[src/rtl/bcd_serial_add_ctrl.sv]
// Digit-serial BCD adder sequencer: one BCD digit per clock, LSD first,
// operands latched on START, one-cycle DONE pulse when the sum is final.
module bcd_serial_add_ctrl #(
    parameter int DIGITS = 4
) (
    input  logic                  CLK,
    input  logic                  RST,
    input  logic                  START,
    input  logic [4*DIGITS-1:0]   A,
    input  logic [4*DIGITS-1:0]   B,
    output logic                  BUSY,
    output logic                  DONE,
    output logic [4*DIGITS-1:0]   SUM,
    output logic                  COUT,
    output logic                  ERR
);

    localparam int W     = 4 * DIGITS;
    localparam int IDX_W = (DIGITS > 1) ? $clog2(DIGITS) : 1;
    localparam logic [IDX_W-1:0] LAST_IDX = IDX_W'(DIGITS - 1);

    typedef enum logic [1:0] {IDLE, ADD, FIN} state_t;

    state_t             state;
    logic [IDX_W-1:0]   idx_p0;
    logic               carry_p0;
    logic [W-1:0]       a_p0;
    logic [W-1:0]       b_p0;

    logic [3:0]         x;
    logic [3:0]         y;
    logic [4:0]         res;
    logic               dig_err;

    // Returns {carry, digit}; non-BCD inputs still follow the +6 correction rule.
    function automatic logic [4:0] bcd_digit_add(input logic [3:0] dx,
                                                 input logic [3:0] dy,
                                                 input logic       cin);
        logic [4:0] raw;
        logic [4:0] adj;
        raw = {1'b0, dx} + {1'b0, dy} + {4'b0000, cin};
        adj = raw + 5'd6;
        if (raw > 5'd9)
            return {1'b1, adj[3:0]};
        else
            return {1'b0, raw[3:0]};
    endfunction

    function automatic logic digit_invalid(input logic [3:0] d);
        return d > 4'd9;
    endfunction

    always_comb begin
        x       = a_p0[4*int'(idx_p0) +: 4];
        y       = b_p0[4*int'(idx_p0) +: 4];
        res     = bcd_digit_add(x, y, carry_p0);
        dig_err = digit_invalid(x) | digit_invalid(y);
    end

    always_ff @(posedge CLK) begin
        if (RST) begin
            state    <= IDLE;
            BUSY     <= 1'b0;
            DONE     <= 1'b0;
            SUM      <= '0;
            COUT     <= 1'b0;
            ERR      <= 1'b0;
            idx_p0   <= '0;
            carry_p0 <= 1'b0;
        end else begin
            case (state)
                IDLE, FIN: begin
                    DONE <= 1'b0;
                    if (START) begin
                        a_p0     <= A;
                        b_p0     <= B;
                        SUM      <= '0;
                        COUT     <= 1'b0;
                        ERR      <= 1'b0;
                        carry_p0 <= 1'b0;
                        idx_p0   <= '0;
                        BUSY     <= 1'b1;
                        state    <= ADD;
                    end else begin
                        state <= IDLE;
                    end
                end
                ADD: begin
                    // Digit stage: result digit and carry for position idx_p0
                    SUM[4*int'(idx_p0) +: 4] <= res[3:0];
                    carry_p0 <= res[4];
                    ERR      <= ERR | dig_err;
                    if (idx_p0 == LAST_IDX) begin
                        COUT  <= res[4];
                        DONE  <= 1'b1;
                        BUSY  <= 1'b0;
                        state <= FIN;
                    end else begin
                        idx_p0 <= idx_p0 + 1'b1;
                    end
                end
                default: state <= IDLE;
            endcase
        end
    end

endmodule

[config.mk]
export PLATFORM = asap7
export DESIGN_NAME = bcd_serial_add_ctrl
export DESIGN_NICKNAME = d
export VERILOG_FILES = /design/src/rtl/bcd_serial_add_ctrl.sv
export SDC_FILE = /design/constraint.sdc
export NUM_CORES = 1
export LEC_CHECK = 0
export BUFFER_PORTS_ARGS = -buffer_cell BUFx4_ASAP7_75t_R
export CORE_UTILIZATION = 51
export CORNER = BC
export DETAILED_ROUTE_END_ITERATION = 10
export GPL_TIMING_DRIVEN = 1
export HOLD_SLACK_MARGIN = 5.0
export PLACE_DENSITY = 0.83
export SLEW_MARGIN = 25
export SYNTH_ARGS = -nofsm -noshare
export SYNTH_HDL_FRONTEND = slang
export SYNTH_SLANG_ARGS = --single-unit
export TNS_END_PERCENT = 30
[constraint.sdc]
# times in ps, capacitances in fF
create_clock -name CLK -period 380 [get_ports CLK]
set_input_delay 19 -clock CLK [delete_from_list [all_inputs] [get_ports CLK]]
set_output_delay 19 -clock CLK [all_outputs]
set_load 2 [all_outputs]
==> results.json <==
{
  "outcome": "complete, no violations",
  "startpoint_type": "flip-flop",
  "fin_hold_ws_ps": 12.3,
  "rsz0062_at_grt": "false",
  "hpwl_um": 550,
  "synth_cells": 329,
  "setup_viol": 0,
  "grt_max_degree": 65,
  "fin_setup_tns_ps": 0,
  "cts.sinks": 57,
  "period_share_pct": 95.5,
  "numCtsBuffers": 9,
  "avgSynthCellArea_um2": 0.126,
  "initial_utilization_pct": 52.0,
  "postRouteAntennaNets": 0,
  "grt_usage_pct": 8.63,
  "ir_worst_vdd_v": 0.00347,
  "grt_overflow_total": 0,
  "dieHeight_um": 11.0,
  "yosys_warnings": 1,
  "final_nets": 493,
  "dieArea_um2": 122,
  "pwr-share-clk_pct": 23.5,
  "p_switching_uw": 235,
  "place_inst": 440,
  "yosys.cell_types.count": 35,
  "clockBufferDepth": 2,
  "pwr-share-comb_pct": 36.8,
  "post-route-util_pct": 68.9,
  "grt_pass1_wl_mm": 1.37,
  "hold_viol": 0,
  "route.detailed.drc": 0,
  "seq_power_share_pct": 39.7,
  "vias_per_cell": 6.26,
  "area_delta_synth_final_pct": 32.4,
  "finClkSkew_ps": 3.41,
  "avgRoutedWirePerCell_um": 1.56,
  "p_leak_uw": 0.0346,
  "fmaxAchievable_ghz": 2.76,
  "power_density_nw_per_um2": 13400,
  "port_buffers": 54,
  "drtPass1Iterations": 4,
  "min_path_type": "in -> reg",
  "ys_ff_latch": 57,
  "syn-cell-area_um2": 41.5,
  "ctsRootBufferMaster": "BUFx2",
  "cp-end-kind": "flip-flop",
  "finalPower_uw": 737,
  "row_count": 33,
  "p_sw_share_pct": 31.9,
  "via_count": 3285,
  "worst_slew_pin_slew_ps": 172,
  "synth_fp_nets": 367,
  "cp.required_ps": 415,
  "diodes": 0,
  "final_cells": 525,
  "async_flop_share_pct": 0,
  "clock_latency_ps": 44,
  "drt_iter0_drc": 91,
  "cp.arrival_ps": 398,
  "cts_tree": "built",
  "gp_congestion": 0.546,
  "layout_min_cycle_time_ps": 363,
  "core_area_um2": 79.9,
  "drv_cap": 0,
  "crit_path_max_fanout": 9,
  "first_global_vias": 3203,
  "clk_pin_slew_worst_paths_ps": 21,
  "ys.flop_type": "DFFHQNx1",
  "ys_seq_area_share_pct": 40.0,
  "wirelength_um": 818,
  "htreeDepth": 3,
  "path_class": "reg -> reg",
  "intPower_uw": 502,
  "drive_above_1_share_pct": 44.7,
  "chipWidth_um": 11.0,
  "slew_violations": 0,
  "relSlewSlack_pct": 46.2,
  "ios": 55
}
==> metrics by stage <==
stage | instance area, um^2 | worst slack, ps
after floorplan | 42.1 | -17.8
after global routing | 55.0 | 7.13
after global placement | 48.3 | -6.39
after CTS | 55.0 | 19.5
final | 55.0 | 17.2
after detailed placement | 48.3 | -12.2
==> power groups by stage <==
stage          clock network, uW  logic, uW  registers, uW
2_1_floorplan                  0        207            298
5_1_grt                      181        283            294
6_report                     173        271            292
4_1_cts                      174        269            292
3_3_place_gp                   0        242            301
3_5_place_dp                   0        245            301
==> cell usage in the layout (no fill, tap or decap) <==
cell	n
NOR3x1	1
BUFx12	3
BUFx3	10
AND2x2	18
BUFx4	54
OA211x2	14
AOI21x1	3
OAI22x1	1
AO221x1	1
NAND2x2	1
OA31x2	1
OR4x1	1
AO32x1	5
AO33x2	4
DFFHQNx1	57
INVx1	40
AND4x1	4
AND5x1	2
OR3x1	10
AO221x2	2
INVx2	1
AND2x4	1
FAx1	3
NAND2x1	16
AO22x1	1
INVx3	1
OR5x1	1
OAI21x1	5
NAND3x1	2
MAJx2	1
AO21x1	46
AO31x2	2
OR2x2	5
AO211x2	2
OA21x2	6
NOR2x1	44
AND3x1	11
BUFx2	79
==> synth_stat cells (2+ instances only) <==
| cell | instances | share of area, % |
|---|---|---|
| AO32x1 | 5 | 1.4 |
| BUFx2 | 14 | 2.5 |
| OA21x2 | 6 | 1.5 |
| AND5x1 | 2 | 0.56 |
| AO33x2 | 4 | 1.4 |
| DFFHQNx1 | 57 | 40 |
| AND2x2 | 19 | 4.0 |
| AO211x2 | 2 | 1.1 |
| OA211x2 | 14 | 3.9 |
| FAx1 | 3 | 1.5 |
| OAI21x1 | 5 | 1.4 |
| BUFx6f | 2 | 0.70 |
| AND3x1 | 11 | 2.3 |
| INVx1 | 40 | 4.2 |
| AND4x1 | 4 | 0.98 |
| AO21x1 | 46 | 9.7 |
| OR3x1 | 10 | 2.1 |
| NAND2x1 | 16 | 3.4 |
| NOR2x1 | 44 | 9.3 |
| OR2x2 | 5 | 1.1 |
| NAND3x1 | 2 | 0.77 |
| AOI21x1 | 3 | 0.84 |
| AO221x2 | 2 | 0.77 |
| AO31x2 | 2 | 1.1 |
==> worst max-delay path, cell delays in order, from the launching register on <==
cell and delay, ps:
DFFHQNx1 54, INVx1 32, AO21x1 19, OR2x2 13
OA21x2 18, FAx1 25, MAJx2 27, OAI21x1 11
FAx1 52, BUFx3 19, AND2x2 16, AND5x1 27
AO211x2 20, AO32x1 18
==> state kept, by name, summed over array words and instances, names as in the netlist <==
signal	flops
idx_p0	2
b_p0	16
SUM	16
a_p0	16
BUSY	1
COUT	1
carry_p0	1
ERR	1
DONE	1
state	2
==> final timing paths <==
kind	startpoint	end	slack, ps	depth (start not counted)
setup reg to reg	idx_p0[1]$_SDFFE_PP0P_	SUM[13]$_SDFFE_PP0P_	17	13
setup / recovery	idx_p0[1]$_SDFFE_PP0P_	SUM[13]$_SDFFE_PP0P_	17	13
hold / removal	RST	state[1]$_SDFFE_PP0P_	12	3
hold reg to reg	SUM[12]$_SDFFE_PP0P_	SUM[12]$_SDFFE_PP0P_	46	2
==> area by class of cell <==
| class | count | area, um^2 |
|---|---|---|
| clock buffer | 14 | 1.50 |
| clock inverter | 1 | 0.0729 |
| fill | 380 | 24.9 |
| inverter | 41 | 1.81 |
| multi-input combinational | 214 | 21.7 |
| sequential | 57 | 16.6 |
| tap | 66 | 1.92 |
| timing repair buffer | 132 | 11.3 |
==> metal layers <==
layer  wire length [um]  share of wire, %  global-route usage, %
M6                    0                 0                      0
M2                  305                37                   17.9
M3                  407                50                   17.5
M4                   76               9.3                   3.29
M7                    0                 0                      0
M5                   28               3.4                   3.45
==> logic make-up after synthesis <==
kind of cell,synth area share [%]
buf+inv,7.79
simple gates,25.7
compound gates,24.7
flops,40.0
fa+ha+maj,1.79
==> repair_timing <==
action,4_1_cts,5_1_grt
setup buffers,2,0
hold endpoints to repair,36,0
endpoints found under the setup margin,8,0
gates resized for setup,0,0
hold buffers,68,0
Power figures use the tool's default switching activity.
